===== src/rtl/control_sequencer_if.sv =====
// Memory beat bus between control_sequencer (master) and the memory port (slave).
// The beat width follows MEMORY_BUS_WIDTH; beat_index is at least one bit wide.
interface control_sequencer_if #(
  parameter int MEMORY_BUS_WIDTH = 8
);
  localparam int BEATS  = 32 / MEMORY_BUS_WIDTH;
  localparam int BEAT_W = (BEATS > 1) ? $clog2(BEATS) : 1;

  // Handshake: a beat completes in every cycle where memory_request and
  // memory_ready are both high; memory_ready alone carries no meaning.
  logic                        memory_request;
  logic                        memory_write;
  logic                        memory_address_select;
  logic                        memory_ready;
  logic [MEMORY_BUS_WIDTH-1:0] memory_read_data;
  logic [BEAT_W-1:0]           beat_index;

  modport master (
    output memory_request,
    output memory_write,
    output memory_address_select,
    output beat_index,
    input  memory_ready,
    input  memory_read_data
  );

  modport slave (
    input  memory_request,
    input  memory_write,
    input  memory_address_select,
    input  beat_index,
    output memory_ready,
    output memory_read_data
  );
endinterface


===== src/rtl/control_sequencer.sv =====
// Multi-cycle RV32I control sequencer: fetches over a narrow beat bus and steps
// FETCH/DECODE/EXECUTE/MEMORY/WRITEBACK. Define CONTROL_SEQUENCER_HALT_EN to stop on EBREAK/unknown opcodes.
module control_sequencer #(
  parameter int MEMORY_BUS_WIDTH = 8
) (
  input  logic                       clock,
  input  logic                       reset,
  control_sequencer_if.master        mem,
  output logic [31:0]                instruction,
  output logic                       branch,
  output logic                       alu_operand_1_source,
  output logic                       alu_operand_2_source,
  output logic [3:0]                 alu_operation,
  output logic                       memory_write_enable,
  output logic                       register_write_enable,
  output logic [1:0]                 register_write_data_source,
  output logic                       program_counter_write_enable,
  output logic                       halted,
  output logic [2:0]                 debug_state
);
  localparam int                BEATS     = 32 / MEMORY_BUS_WIDTH;
  localparam int                BEAT_W    = (BEATS > 1) ? $clog2(BEATS) : 1;
  localparam logic [BEAT_W-1:0] LAST_BEAT = BEAT_W'(BEATS - 1);

  localparam logic [6:0] OPC_OP     = 7'b0110011;
  localparam logic [6:0] OPC_OP_IMM = 7'b0010011;
  localparam logic [6:0] OPC_LOAD   = 7'b0000011;
  localparam logic [6:0] OPC_STORE  = 7'b0100011;
  localparam logic [6:0] OPC_BRANCH = 7'b1100011;
  localparam logic [6:0] OPC_JAL    = 7'b1101111;
  localparam logic [6:0] OPC_JALR   = 7'b1100111;
  localparam logic [6:0] OPC_AUIPC  = 7'b0010111;
  localparam logic [6:0] OPC_LUI    = 7'b0110111;

  // debug_state encoding: 0 FETCH, 1 DECODE, 2 EXECUTE, 3 MEMORY, 4 WRITEBACK, 5 HALTED
  typedef enum logic [2:0] {
    S_FETCH     = 3'd0,
    S_DECODE    = 3'd1,
    S_EXECUTE   = 3'd2,
    S_MEMORY    = 3'd3,
    S_WRITEBACK = 3'd4
`ifdef CONTROL_SEQUENCER_HALT_EN
    , S_HALTED  = 3'd5
`endif
  } state_e;

  state_e            state_q, state_d;
  logic [BEAT_W-1:0] beat_q, beat_d;
  logic [31:0]       instr_q, instr_d;
  logic [6:0]        opcode;
  logic [2:0]        funct3;
  logic              in_beat_state;
  logic              beat_done;
  logic              last_beat_done;
  logic              known_opcode;

  assign opcode         = instr_q[6:0];
  assign funct3         = instr_q[14:12];
  assign in_beat_state  = (state_q == S_FETCH) || (state_q == S_MEMORY);
  assign beat_done      = in_beat_state && mem.memory_ready;
  assign last_beat_done = beat_done && (beat_q == LAST_BEAT);

  always_comb begin
    unique case (opcode)
      OPC_OP, OPC_OP_IMM, OPC_LOAD, OPC_STORE, OPC_BRANCH,
      OPC_JAL, OPC_JALR, OPC_AUIPC, OPC_LUI: known_opcode = 1'b1;
      default:                                known_opcode = 1'b0;
    endcase
  end

  always_ff @(posedge clock or posedge reset) begin
    if (reset) begin
      state_q <= S_FETCH;
      beat_q  <= '0;
      instr_q <= 32'h0000_0013;
    end else begin
      state_q <= state_d;
      beat_q  <= beat_d;
      instr_q <= instr_d;
    end
  end

  always_comb begin
    state_d = state_q;
    beat_d  = beat_q;
    instr_d = instr_q;
    if (beat_done) begin
      beat_d = (beat_q == LAST_BEAT) ? '0 : beat_q + BEAT_W'(1);
    end
    if (beat_done && (state_q == S_FETCH)) begin
      for (int b = 0; b < BEATS; b++) begin
        if (beat_q == BEAT_W'(b)) begin
          instr_d[b*MEMORY_BUS_WIDTH +: MEMORY_BUS_WIDTH] = mem.memory_read_data;
        end
      end
    end
    case (state_q)
      S_FETCH:     if (last_beat_done) state_d = S_DECODE;
      S_DECODE:    state_d = S_EXECUTE;
      S_EXECUTE: begin
        if ((opcode == OPC_LOAD) || (opcode == OPC_STORE)) begin
          state_d = S_MEMORY;
        end else begin
`ifdef CONTROL_SEQUENCER_HALT_EN
          state_d = known_opcode ? S_WRITEBACK : S_HALTED;
`else
          state_d = S_WRITEBACK;
`endif
        end
      end
      S_MEMORY:    if (last_beat_done) state_d = S_WRITEBACK;
      S_WRITEBACK: state_d = S_FETCH;
      default:     state_d = state_q;
    endcase
  end

  always_comb begin
    mem.memory_request           = in_beat_state && !reset;
    mem.memory_write             = 1'b0;
    mem.memory_address_select    = 1'b0;
    branch                       = 1'b0;
    alu_operand_1_source         = 1'b0;
    alu_operand_2_source         = 1'b0;
    alu_operation                = 4'b0000;
    memory_write_enable          = 1'b0;
    register_write_enable        = 1'b0;
    register_write_data_source   = 2'd0;
    program_counter_write_enable = 1'b0;
    case (state_q)
      S_EXECUTE: begin
        case (opcode)
          OPC_OP:     alu_operation = {instr_q[30], funct3};
          OPC_OP_IMM: begin
            alu_operand_2_source = 1'b1;
            alu_operation        = {(funct3 == 3'b101) ? instr_q[30] : 1'b0, funct3};
          end
          OPC_LOAD, OPC_STORE, OPC_JALR: alu_operand_2_source = 1'b1;
          OPC_BRANCH: begin
            alu_operation = 4'b1000;
            branch        = 1'b1;
          end
          OPC_JAL, OPC_AUIPC: begin
            alu_operand_1_source = 1'b1;
            alu_operand_2_source = 1'b1;
          end
          default: ;
        endcase
      end
      S_MEMORY: begin
        mem.memory_address_select = 1'b1;
        mem.memory_write          = (opcode == OPC_STORE);
        memory_write_enable       = (opcode == OPC_STORE);
      end
      S_WRITEBACK: begin
        program_counter_write_enable = 1'b1;
        case (opcode)
          OPC_OP, OPC_OP_IMM, OPC_AUIPC: register_write_enable = 1'b1;
          OPC_LUI: begin
            register_write_enable      = 1'b1;
            register_write_data_source = 2'd1;
          end
          OPC_LOAD: begin
            register_write_enable      = 1'b1;
            register_write_data_source = 2'd2;
          end
          OPC_JAL, OPC_JALR: begin
            register_write_enable      = 1'b1;
            register_write_data_source = 2'd3;
          end
          default: ;
        endcase
      end
      default: ;
    endcase
  end

  assign mem.beat_index = beat_q;
  assign instruction    = instr_q;
  assign debug_state    = state_q;
`ifdef CONTROL_SEQUENCER_HALT_EN
  assign halted = (state_q == S_HALTED);
`else
  assign halted = 1'b0 & known_opcode;
`endif
endmodule


===== src/flat_wrapper.sv =====
// flat-port wrapper written by rule: the top's interface ports become plain ports
module control_sequencer_flat 
#(
  parameter int MEMORY_BUS_WIDTH = 8
)
  (clock, reset, instruction, branch, alu_operand_1_source, alu_operand_2_source, alu_operation, memory_write_enable, register_write_enable, register_write_data_source, program_counter_write_enable, halted, debug_state, mem_memory_request, mem_memory_write, mem_memory_address_select, mem_beat_index, mem_memory_ready, mem_memory_read_data);
  control_sequencer_if #(.MEMORY_BUS_WIDTH(MEMORY_BUS_WIDTH)) mem_i ();
  input  logic clock;
  input  logic reset;
  output logic [31:0] instruction;
  output logic branch;
  output logic alu_operand_1_source;
  output logic alu_operand_2_source;
  output logic [3:0] alu_operation;
  output logic memory_write_enable;
  output logic register_write_enable;
  output logic [1:0] register_write_data_source;
  output logic program_counter_write_enable;
  output logic halted;
  output logic [2:0] debug_state;
  output wire logic [$bits(mem_i.memory_request)-1:0] mem_memory_request;
  output wire logic [$bits(mem_i.memory_write)-1:0] mem_memory_write;
  output wire logic [$bits(mem_i.memory_address_select)-1:0] mem_memory_address_select;
  output wire logic [$bits(mem_i.beat_index)-1:0] mem_beat_index;
  input wire logic [$bits(mem_i.memory_ready)-1:0] mem_memory_ready;
  input wire logic [$bits(mem_i.memory_read_data)-1:0] mem_memory_read_data;
  assign mem_memory_request = mem_i.memory_request;
  assign mem_memory_write = mem_i.memory_write;
  assign mem_memory_address_select = mem_i.memory_address_select;
  assign mem_beat_index = mem_i.beat_index;
  assign mem_i.memory_ready = mem_memory_ready;
  assign mem_i.memory_read_data = mem_memory_read_data;
  control_sequencer #(.MEMORY_BUS_WIDTH(MEMORY_BUS_WIDTH)) u_core (.clock(clock), .reset(reset), .mem(mem_i), .instruction(instruction), .branch(branch), .alu_operand_1_source(alu_operand_1_source), .alu_operand_2_source(alu_operand_2_source), .alu_operation(alu_operation), .memory_write_enable(memory_write_enable), .register_write_enable(register_write_enable), .register_write_data_source(register_write_data_source), .program_counter_write_enable(program_counter_write_enable), .halted(halted), .debug_state(debug_state));
endmodule

===== config.mk =====
export PLATFORM = asap7
export DESIGN_NAME = control_sequencer_flat
export DESIGN_NICKNAME = d
export VERILOG_FILES = /design/src/rtl/control_sequencer_if.sv /design/src/rtl/control_sequencer.sv /design/src/flat_wrapper.sv
export SDC_FILE = /design/constraint.sdc
export NUM_CORES = 1
export LEC_CHECK = 0
export BUFFER_PORTS_ARGS = -buffer_cell BUFx4_ASAP7_75t_R
export CAP_MARGIN = 40
export CELL_PAD_IN_SITES_DETAIL_PLACEMENT = 1
export CELL_PAD_IN_SITES_GLOBAL_PLACEMENT = 1
export CORE_MARGIN = 1
export CORE_UTILIZATION = 44
export CORNER = WC
export DETAILED_ROUTE_END_ITERATION = 7
export GPL_TIMING_DRIVEN = 0
export PLACE_DENSITY_LB_ADDON = 0.1
export SLEW_MARGIN = 10
export SYNTH_ARGS = -nofsm -noshare
export SYNTH_HDL_FRONTEND = slang
export SYNTH_SLANG_ARGS = --single-unit
export TNS_END_PERCENT = 10

===== constraint.sdc =====
# times in ps, capacitances in fF
create_clock -name clock -period 670 [get_ports clock]
set_clock_uncertainty 10 [all_clocks]
set_input_delay 134 -clock clock [delete_from_list [all_inputs] [get_ports clock]]
set_output_delay 134 -clock clock [all_outputs]
set_load 0.5 [all_outputs]

== Word level (Yosys, flattened, before mapping) ==
Cells that the tools add are included.

* $add $sub $neg: 1
* Eq/ne operators: 19
* Multiplexer cells: 21
* Reductions and logical operators: 19

{| class="wikitable"
|+ Operator list
! operator !! count
|-
| $eq A7 B6 Y1 const B || 3
|-
| $eq A7 B7 Y1 const B || 3
|-
| $pmux W3 S5 || 1
|-
| $eq A7 B5 Y1 const B || 2
|-
| $mux W1 || 12
|-
| $pmux W4 S3 || 1
|-
| $mux W3 || 3
|-
| $reduce_and A2 Y1 || 4
|-
| $eq A7 B2 Y1 const B || 1
|-
| $reduce_or A7 Y1 || 1
|-
| $eq A3 B2 Y1 const B || 2
|-
| $eq A3 B3 Y1 const B || 2
|-
| $pmux W2 S3 || 1
|-
| $reduce_or A6 Y1 || 1
|-
| $reduce_bool A5 Y1 || 1
|-
| $eq A2 B2 Y1 const B || 2
|-
| $logic_and A1 B1 Y1 || 4
|-
| $mux W2 || 2
|-
| $mux W4 || 1
|-
| $ne A2 B1 Y1 const B || 2
|-
| $reduce_or A2 Y1 || 2
|-
| $eq A3 B1 Y1 const B || 1
|-
| $logic_not A3 Y1 || 1
|-
| $reduce_and A3 Y1 || 1
|-
| 5 further kinds || 6
|}

* Register bits: 37
* Input port bits: 11
* Output and inout port bits: 53
* Word-level logic and storage cells: 66

== Logic depth before layout (Yosys ltp) ==
Gate-level depths: netlist (run 1).

* Depth in word-level cells: 6
* Depth in mapped cells: 7

== Least setup slack after synthesis (run 1) ==
OpenSTA, ideal clock, no wires.

* Path type: input -> output
* Start: in reset
* End: out mem_memory_request
* Data arrival time: 384.5 ps
* Required time: 526.0 ps
* Setup slack: 141.5 ps
* Stages: 2
* Cells stage by stage: INVx1 > AND2x2

* Longest elaborated chain between the ends: 2

{| class="wikitable"
|+ RTL lines
! item !! RTL line !! RTL
|-
| start, declared || flat_wrapper.sv:9 || <nowiki>input logic reset;</nowiki>
|-
| $logic_not A1 Y1 (no source line) || n/a ||
|-
| $logic_and A1 B1 Y1 || control_sequencer.sv:118 || <nowiki>mem.memory_request = in_beat_state && !reset;</nowiki>
|-
| end, declared || flat_wrapper.sv:21 || <nowiki>output wire logic [$bits(mem_i.memory_request)-1:0] mem_memory_request;</nowiki>
|}

Every way passes these cells.

== Final worst setup path (run 1) ==
* Start: reg u_core.instr_q[5] (netlist: u_core.instruction[5])
* End: out alu_operand_1_source

* Longest elaborated chain between the ends: 4
* Elaborated cells between the ends (all ways): 5
* Classes of those cells: eq/ne (2); mux (2); reduce/logical (1)

{| class="wikitable"
|+ RTL lines
! item !! RTL line !! RTL
|-
| start, declared || control_sequencer.sv:49 || <nowiki>logic [31:0] instr_q, instr_d;</nowiki>
|-
| start signal, assigned || control_sequencer.sv:79 || <nowiki>instr_q <= instr_d;</nowiki>
|-
| $eq A7 B5 Y1 / $eq A7 B7 Y1 (equally long branches) || control_sequencer.sv:131 || <nowiki>case (opcode)</nowiki>
|-
| $reduce_or A2 Y1 (*) || n/a ||
|-
| $mux W1 (*) || control_sequencer.sv:131 ||
|-
| $mux W1 (*) || control_sequencer.sv:129 || <nowiki>case (state_q)</nowiki>
|-
| end, declared || flat_wrapper.sv:12 || <nowiki>output logic alu_operand_1_source;</nowiki>
|}

Every way passes the cells marked *; elsewhere a longest branch is shown, timed or not.

==> impl_results.md, run 1 <==
* Most common cell after layout, fill and taps aside: BUFx4
* Worst rel slew slack at 62.2%
* Reg2reg path depth at 5
* Setup crit end: alu_operand_1_source
* Fin crit share at 87.5%
* Largest cells by area after synthesis: DFFASRHQNx1 (48%), OA21x2 (12%), AO21x1 (5.7%)
* Top FF cell, synth: DFFASRHQNx1
* Ys Warns at 1
* Internal power at 0.000212 W
* M2 wire length at between 200 and 250 um
* Vias in the first global route at approximately 2300
* Worst Setup Path Type: register to output port
* Reg power frac at between 30% and 40%
* Share of cells above drive strength 1 at a little under half
* Overflow after GRT at 0
* Worst-path clk slew at around 53 ps
* GRT Total Usage at ~9%
* Maxcap violations at 0
* Final WS setup at between 80 and 90 ps
* Most frequent cells in the layout: BUFx4 (62), DFFASRHQNx1 (37), TIEHIx1 (37), OA21x2 (35), INVx1 (31)
* Vias at between 2000 and 2500
* M3 Routed Length at 365 um
* Residual DRC at 0
* Critical path startpoint: u_core.instruction[5]
* Full die area at 103 sq um
* Largest net degree at the start of global routing at 18
* Placed cell count at around 370
* Non-Filler Instances at 377
* Switching share of power at about 34%
* Clock Sinks at 37
* WL M4 at approximately 67 um
* Post-place setup slack at around 180 ps
* Count of different cell masters after synthesis at 28
* Max VDD drop at 1.81 mV
* Clock buffer depth at 2
* Crit Path Max Fanout at 7
* Synthesized instance count at around 210
* Routed WL at around 710 um
* DPL Wire Length at between 500 and 600 um
* Arr. time, crit path at approximately 440 ps
* Routed Antenna Nets at 0
* Leak Pwr at 461 nW
* Core area at ~63 sq um
* Nets at roughly 330
* Tightest Pin Transition at 121 ps
* RSZ-0062 raised after global routing: no
* Routed len/inst at between 1.5 and 2 um
* Clock share of power at approximately 8.8%
* FP Rows at 29
* Post-Syn Area at 29.2 sq um
* R2r endpoint: u_core.instruction[24]
* Clk root buf: BUFx2
* I/O pins at 64
* Die Ht at ~10 um
* Sw power at 0.000108 W
* Hold bufs inserted after CTS at 0
* Initial DRC Count at 46
* CP Data Required Time at approximately 530 ps
* Tmin final at 586 ps
* CTS H-Tree Depth at 2
* # port buffers at 62
* Initial core utilization at a little under half
* CTS Buf Count at 5
* N_diodes at 0
* CTS resizes at 0
* CP Launch Type: register
* P&R area growth vs syn at 36.3%
* Synth top area share at roughly half
* Launch point of the worst reg-to-reg path: u_core.debug_state[1]
* Hold Vio Cnt, Final at 0
* Final setup fails at 0
* Max frequency at 1710 MHz
* Post-synthesis sequential area ratio at approximately half
* Comb power frac at approximately 57%
* Core Util, Final at between 60% and 70%
* CP endpoint kind: output port
* Pwr dens at between 8000 and 9000 nW/um^2
* Postcts setup bufs at 0
* Hold Path Class: input pin to asynchronous set/reset pin
* 1st-pass router iterations at 3
* Synth area leader: DFFASRHQNx1
* Status: finished, final reports clean
* Pins Over Slew Limit at 0
* Post-synth ARST share at 100%
* Avg Synthesized Cell Area at 0.138 sq um
* Skew-Pair Late Insertion Delay at slightly below 80 ps
* First-pass GRT wire length at between 1 and 1.5 mm
* Setup TNS at 0 ps
* Seq cells post-synth at 37
* R2r setup slk at ~270 ps
* Via density at a little under 6
* Die Wd at between 10 and 15 um
* CTS tree: built
* GP Congestion at roughly 0.57
-- power groups by stage --
stage / Combinational [W] / Sequential (W) / Clock [W]
floorplan: 0.000121 / 0.000108 / 0
global placement: 0.000180 / 0.000110 / 0
detailed placement: 0.000184 / 0.000111 / 0
CTS: 0.000185 / 0.000109 / 0.0000285
global route: 0.000192 / 0.000111 / 0.0000299
finish: 0.000183 / 0.000109 / 0.0000282
-- logic make-up (layout without fill, tap and decap cells) --
family	Yosys count	in the layout	synth area share, %
buffers and inverters	51	123	11.5
and+or+nand+nor	59	59	18.6
AOI/OAI and AO/OA	60	60	20.4
other	2	38	0.300
xor gates and xnor gates	2	2	1.10
DFF	37	37	48.1
-- how the worst min path moves through the flow --
stage | endpoint | slack [ps] | cells past startpoint
3_5_place_dp | u_core.instruction[23] | 94 | 2
4_1_cts | u_core.debug_state[0] | 73 | 2
6_report | u_core.debug_state[2] | 74 | 2
2_1_floorplan | u_core.instruction[16] | 89 | 2
3_3_place_gp | u_core.instruction[19] | 93 | 2
5_1_grt | u_core.debug_state[0] | 71 | 2
-- synthesized netlist by cell type (4+ instances only) --
master	instances
AND2x2	8
AO21x1	19
OR3x1	6
OA21x2	35
NAND2x1	13
AND3x1	4
OR2x2	9
OR4x1	5
INVx2	8
BUFx6f	4
INVx1	32
DFFASRHQNx1	37
NOR2x1	7
-- sequential cells by signal, indices dropped and copies added, names as in the netlist --
name                   count
u_core.instruction        32
u_core.debug_state         3
u_core.mem.beat_index      2
-- per-layer routing --
metal	part of all wire, %	vias up	global-route usage (%)
M7	0	-	0
M6	0	0	0
M5	4.4	0	3.17
M4	9.4	36	3.28
M3	51	138	19.0
M2	35	1219	18.2
M1	-	857	-
-- critical path: stages, from the launching register on --
cell and delay, ps:
DFFASRHQNx1 133, INVx2 40, AND5x1 80, AO32x1 48, AND2x2 30, BUFx4 32
-- per-stage QoR --
stage	total power, W	area, sq um	hold WS [ps]
2_1_floorplan	0.000229	30.8	89.4
3_3_place_gp	0.000290	38.8	92.6
3_5_place_dp	0.000295	39.1	94.1
4_1_cts	0.000322	39.8	73.1
5_1_grt	0.000333	39.8	71.2
6_report	0.000321	39.8	74.3
-- cell type report --
type / instances / area, sq um
fillers: 514 / 23.6
flip-flops and latches: 37 / 14.0
multi-input cells: 121 / 11.7
repair buffers: 64 / 6.62
inverters: 40 / 1.88
well taps: 58 / 1.69
tie cells: 38 / 1.66
plain buffers: 11 / 1.50
clock buffers: 7 / 0.612
clock inverters: 1 / 0.0729
(Power assumes the default switching activity.)
==> run 2: changes to the inputs <==
Settings changed: CORE_ASPECT_RATIO set to 1.4.
==> run 2 against run 1 <==
Compared with the run above: die area is 0.45% higher; sequential cell count unchanged; global-route usage is 0.45 points lower; clock power is 17% higher; critical path depth stayed put; fmax is 1.1% higher; routed wire length decreased by 3.5%; critical path type unchanged; largest power group unchanged.
==> impl_results.md, run 2 (synthesized netlist as in run 1, its figures left out) <==
* CTS resizes at 0 (unchanged)
* Share of cells above drive strength 1 at 46.4% (unchanged)
* Post-place setup slack at 183 ps (+3.77 ps)
* DPL Wire Length at 556 um (-2.5%)
* Largest net degree at the start of global routing at 17 (-1)
* Worst-path clk slew at 51 ps (-2 ps)
* Hold Vio Cnt, Final at 0 (unchanged)
* Final setup fails at 0 (unchanged)
* Routed WL at 686 um (-3.5%)
* 1st-pass router iterations at 2 (-1)
* GR peak layer: M3
* Skew-Pair Late Insertion Delay at 78 ps (about the same)
* Vias in the first global route at 2302 (-0.13%)
* Final WS setup at 89.9 ps (+6.32 ps)
* Setup TNS at 0 ps (unchanged)
* Residual DRC at 0 (unchanged)
* Arr. time, crit path at 436 ps (-6 ps)
* Die Wd at 8.88 um (-12%)
* Full die area at 103 sq um (+0.45%)
* Max FFs per register at 32 (unchanged)
* Status: finished, final reports clean
* Tightest Pin Transition at 117 ps (-4.08 ps)
* # port buffers at 62 (unchanged)
* Overflow after GRT at 0 (unchanged)
* Max frequency at 1720 MHz (+1.1%)
* Worst Setup Path Type: register to output port
* Clock buffer depth at 2 (unchanged)
* GP Congestion at 0.548 (-3.7%)
* Dpl cell area at 39.5 sq um (+1.1%)
* Placed cell count at 381 (+3.3%)
* CP Launch Type: register
* Nets at 329 (unchanged)
* CP endpoint kind: output port
* Routed len/inst at 1.76 um (-6.5%)
* Pwr dens at 8030 nW/um^2 (-0.41%)
* CP Data Required Time at 526 ps (about the same)
* Critical path startpoint: u_core.instruction[2]
* Pins Over Slew Limit at 0 (unchanged)
* Vias at 2273 (+1.0%)
* GRT Total Usage at 8.52% (-0.45 points)
* Hold Path Class: input pin to asynchronous set/reset pin
* CTS Buf Count at 5 (unchanged)
* I/O pins at 64 (unchanged)
* Crit Path Max Fanout at 6 (-1)
* Initial core utilization at 45.4% (-0.63 points)
* M2 Usage GRT at 15.5% (-2.7 points)
* FP Rows at 35 (+21%)
* CTS tree: built
* Initial DRC Count at 11 (-76%)
* Maxcap violations at 0 (unchanged)
* P&R area growth vs syn at 38.3%
* M3 Resource Use GR at 19.5% (+0.52 points)
* Most common cell after layout, fill and taps aside: BUFx4
* Non-Filler Instances at 389 (+3.2%)
* Routed Antenna Nets at 0 (unchanged)
* Setup crit end: alu_operation[0]
* Launch point of the worst reg-to-reg path: u_core.debug_state[1]
* Most frequent cells in the layout: BUFx4 (62), DFFASRHQNx1 (37), TIEHIx1 (37), OA21x2 (35), INVx1 (31)
* Fin crit share at 86.6% (-0.94 points)
* Leak Pwr at 467 nW (+1.4%)
* GR Util M4 at 2.87% (-0.42 points)
* Core area at 64.3 sq um (+1.4%)
* N_diodes at 0 (unchanged)
* Postcts setup bufs at 0 (unchanged)
* Final Cell Area at 40.4 sq um (+1.5%)
* Total chip power at 0.000324 W (+1.1%)
* CTS H-Tree Depth at 2 (unchanged)
* R2r setup slk at 271 ps (-3 ps)
* R2r endpoint: u_core.instruction[30]
* Max VDD drop at 1.59 mV (-12%)
* First-pass GRT wire length at 1.11 mm (-3.1%)
* RSZ-0062 raised after global routing: no
* Clock Sinks at 37 (unchanged)
* Worst rel slew slack at 63.4% (+1.3 points)
* Die Ht at 11.6 um (+15%)
* Reg2reg path depth at 5 (unchanged)
* Tmin final at 580 ps (-6.32 ps)
* Via density at 5.84 (-2.1%)
* Hold bufs inserted after CTS at 0 (unchanged)
* FILL cells at 528 (+2.7%)
* Clk root buf: BUFx2
[run 2: changes by cell type in the layout (fill, tap and decap cells not counted), sizes merged]
cell	delta
INV	-1
BUF	+1
[run 2: metrics by stage]
stage          hold slack, ps  util [%]
4_1_cts                  60.9      62.8
3_5_place_dp             93.0      61.5
6_report                 63.9      62.8
3_3_place_gp             92.5      60.9
2_1_floorplan            89.4         -
5_1_grt                  57.3      62.8
[run 2: worst min path at each step]
stage                                  end  slack [ps]  depth (start not counted)              startpoint
floorplan           u_core.instruction[16]          89                          2  u_core.instruction[16]
global placement    u_core.instruction[18]          93                          2  u_core.instruction[18]
detailed placement  u_core.instruction[17]          93                          2  u_core.instruction[17]
CTS                 u_core.instruction[21]          61                          2                   reset
global route        u_core.instruction[21]          57                          2                   reset
finish              u_core.instruction[21]          64                          2                   reset
[run 2: area by class of cell]
class,count,area [sq um],share of cell area [%]
flip-flops and latches,37,14.0,34.7
multi-input cells,121,11.7,29.0
repair buffers,64,6.71,16.6
well taps,70,2.04,5.06
inverters,40,1.88,4.66
tie cells,38,1.66,4.12
plain buffers,11,1.50,3.72
clock buffers,8,0.846,2.09
[run 2: per-layer routing]
layer	wire length, um	vias to the layer above
M3	381	118
M5	29	0
M6	0	0
M1	-	857
M4	48	38
M2	227	1260
M7	0	-
[run 2: critical path: stages, from the launching register on]
cell         delay [ps]
DFFASRHQNx1         107
INVx2                31
OR4x1                68
OR5x1                95
NOR2x1               22
BUFx4                37
[run 2: power by group]
group / leakage [nW] / switching, W / internal, W
clock: 14.1 / 0.0000161 / 0.0000169
sequential: 96.3 / 0.0000177 / 0.0000908
combinational: 357 / 0.0000722 / 0.000110
==> run 3: changes to the inputs <==
Settings changed: RECOVER_POWER set to 25.
==> run 3 against run 2 <==
Compared with the run above: via count barely moved; sequential share of layout area is 0.21 points higher; count of clock-buffer cells in the layout unchanged.
==> impl_results.md, run 3 (synthesized netlist as in run 1, its figures left out) <==
* Status: finished, final reports clean
* Routed len/inst at 1.77 um (+0.29%)
* Full die area at 103 sq um (unchanged)
* Tightest Pin Transition at 136 ps (+18.7 ps)
* CP Launch Type: register
* Clock buffer depth at 2 (unchanged)
* Switching share of power at 32.7% (+0.042 points)
* Clk root buf: BUFx2
* Hold Path Class: input pin to asynchronous set/reset pin
* GR Util M4 at 2.87% (unchanged)
* Via density at 5.84 (about the same)
* Tmin final at 580 ps (-0.318 ps)
* Pins Over Slew Limit at 0 (unchanged)
* Skew-Pair Late Insertion Delay at 78 ps (about the same)
* R2r setup slk at 271 ps (about the same)
* # port buffers at 62 (unchanged)
* Reg2reg path depth at 5 (unchanged)
* GR peak layer: M3
* DPL Wire Length at 556 um (unchanged)
* First-pass GRT wire length at 1.11 mm (unchanged)
* I/O pins at 64 (unchanged)
* Routed WL at 688 um (+0.29%)
* M2 Usage GRT at 15.5% (unchanged)
* Max FFs per register at 32 (unchanged)
* Area of the multi-input gates at 11.7 sq um (unchanged)
* Max VDD drop at 1.59 mV (about the same)
* RSZ-0062 raised after global routing: no
* Fin crit share at 86.5% (about the same)
* Crit Path Max Fanout at 4 (-2)
* FP Rows at 35 (unchanged)
* Overflow after GRT at 0 (unchanged)
* Comb power frac at 56.3% (about the same)
* CTS resizes at 0 (unchanged)
* Setup TNS at 0 ps (unchanged)
* Most frequent cells in the layout: BUFx4 (62), DFFASRHQNx1 (37), TIEHIx1 (37), OA21x2 (35), INVx1 (32)
* Die Ht at 11.6 um (unchanged)
* Sw power at 0.000106 W (about the same)
* Crit path cell chain: INVx2 -> OR4x1 -> OR5x1 -> NOR2x1 -> BUFx4
* Reg power frac at 33.5% (about the same)
* Hold bufs inserted after CTS at 0 (unchanged)
* Residual DRC at 0 (unchanged)
* FILL cells at 527 (-0.19%)
* Critical Path Slowest Stage Cell: DFFASRHQNx1
* Postcts setup bufs at 0 (unchanged)
* R2r endpoint: u_core.instruction[30]
* Total chip power at 0.000324 W (about the same)
* Final setup fails at 0 (unchanged)
* Vias in the first global route at 2302 (unchanged)
* Internal power at 0.000217 W (-0.16%)
* Pwr dens at 8070 nW/um^2 (+0.52%)
* 1st-pass router iterations at 2 (unchanged)
* Worst-path clk slew at 51 ps (about the same)
* Initial core utilization at 45.4% (unchanged)
* CTS Buf Count at 5 (unchanged)
* Initial DRC Count at 11 (unchanged)
* Most common cell after layout, fill and taps aside: BUFx4
* CP Data Required Time at 526 ps (about the same)
* Clock Sinks at 37 (unchanged)
* GRT Total Usage at 8.52% (unchanged)
* Die Wd at 8.88 um (unchanged)
* N_diodes at 0 (unchanged)
* CP endpoint kind: output port
* Launch point of the worst reg-to-reg path: u_core.debug_state[1]
* Clock share of power at 10.2% (about the same)
* Core area at 64.3 sq um (unchanged)
* Share of cells above drive strength 1 at 46.1% (-0.31 points)
* M3 Resource Use GR at 19.5% (unchanged)
* Largest net degree at the start of global routing at 17 (unchanged)
* P&R area growth vs syn at 37.5%
* Worst Setup Path Type: register to output port
* Arr. time, crit path at 436 ps (about the same)
* CTS tree: built
* Maxcap violations at 0 (unchanged)
* GP Congestion at 0.548 (unchanged)
* Worst rel slew slack at 57.6% (-5.8 points)
* Leak Pwr at 461 nW (-1.3%)
* Vias at 2271 (-0.088%)
* Routed Antenna Nets at 0 (unchanged)
* Max frequency at 1720 MHz (about the same)
* Nets at 329 (unchanged)
* CTS H-Tree Depth at 2 (unchanged)
* Hold Vio Cnt, Final at 0 (unchanged)
* FF/Latch Area at 14.0 sq um (unchanged)
* Slowest cell delay on critical path at 111 ps (+4 ps)
==> run 3: routing by layer <==
layer	wire, um	vias to the layer above
M1	-	857
M2	227	1261
M3	382	115
M4	48	38
M5	29	0
M6	0	0
M7	0	-
==> run 3: stage by stage <==
step / hold slack [ps] / worst slack, ps / area, sq um / utilization [%] / std cells
3_3_place_gp: 92.5 / 15.1 / 39.1 / 60.9 / 379
2_1_floorplan: 89.4 / 141 / 30.8 / - / 247
4_1_cts: 60.9 / 89.0 / 40.4 / 62.8 / 389
6_report: 79.8 / 90.2 / 40.1 / 62.4 / 389
5_1_grt: 76.1 / 74.0 / 40.1 / 62.4 / 389
3_5_place_dp: 93.0 / 183 / 39.5 / 61.5 / 381
==> run 3: area by class of cell <==
| class | count | area share, % |
|---|---|---|
| flip-flops and latches | 37 | 35.0 |
| clock buffers | 8 | 2.11 |
| repair buffers | 64 | 16.1 |
| well taps | 70 | 5.09 |
| inverters | 40 | 4.65 |
| multi-input cells | 121 | 29.2 |
| plain buffers | 11 | 3.74 |
| tie cells | 38 | 4.14 |
==> run 3: critical path, delay by kind of cell, from the launching register on <==
kind / cells / cell delay (ps)
flip-flops: 1 / 111
buffers and inverters: 2 / 64
AND/OR/NAND/NOR: 3 / 184
==> run 3: worst max path at each step <==
stage / from / to / slack (ps) / cells past startpoint
after floorplan: reset / mem_memory_request / 141 / 2
final: u_core.instruction[3] / alu_operation[0] / 90 / 5
after global placement: reset / mem_memory_request / 15 / 4
after CTS: u_core.instruction[3] / alu_operation[0] / 89 / 5
after global routing: u_core.instruction[1] / memory_write_enable / 74 / 5
after detailed placement: u_core.instruction[3] / alu_operation[0] / 183 / 5
==> run 3: power groups by stage <==
stage                     registers, W  logic [W]  clock network (W)
after floorplan               0.000108   0.000121                  0
after global placement        0.000110   0.000180                  0
after detailed placement      0.000110   0.000183                  0
after CTS                     0.000109   0.000184          0.0000334
after global routing          0.000110   0.000192          0.0000351
final                         0.000109   0.000182          0.0000330
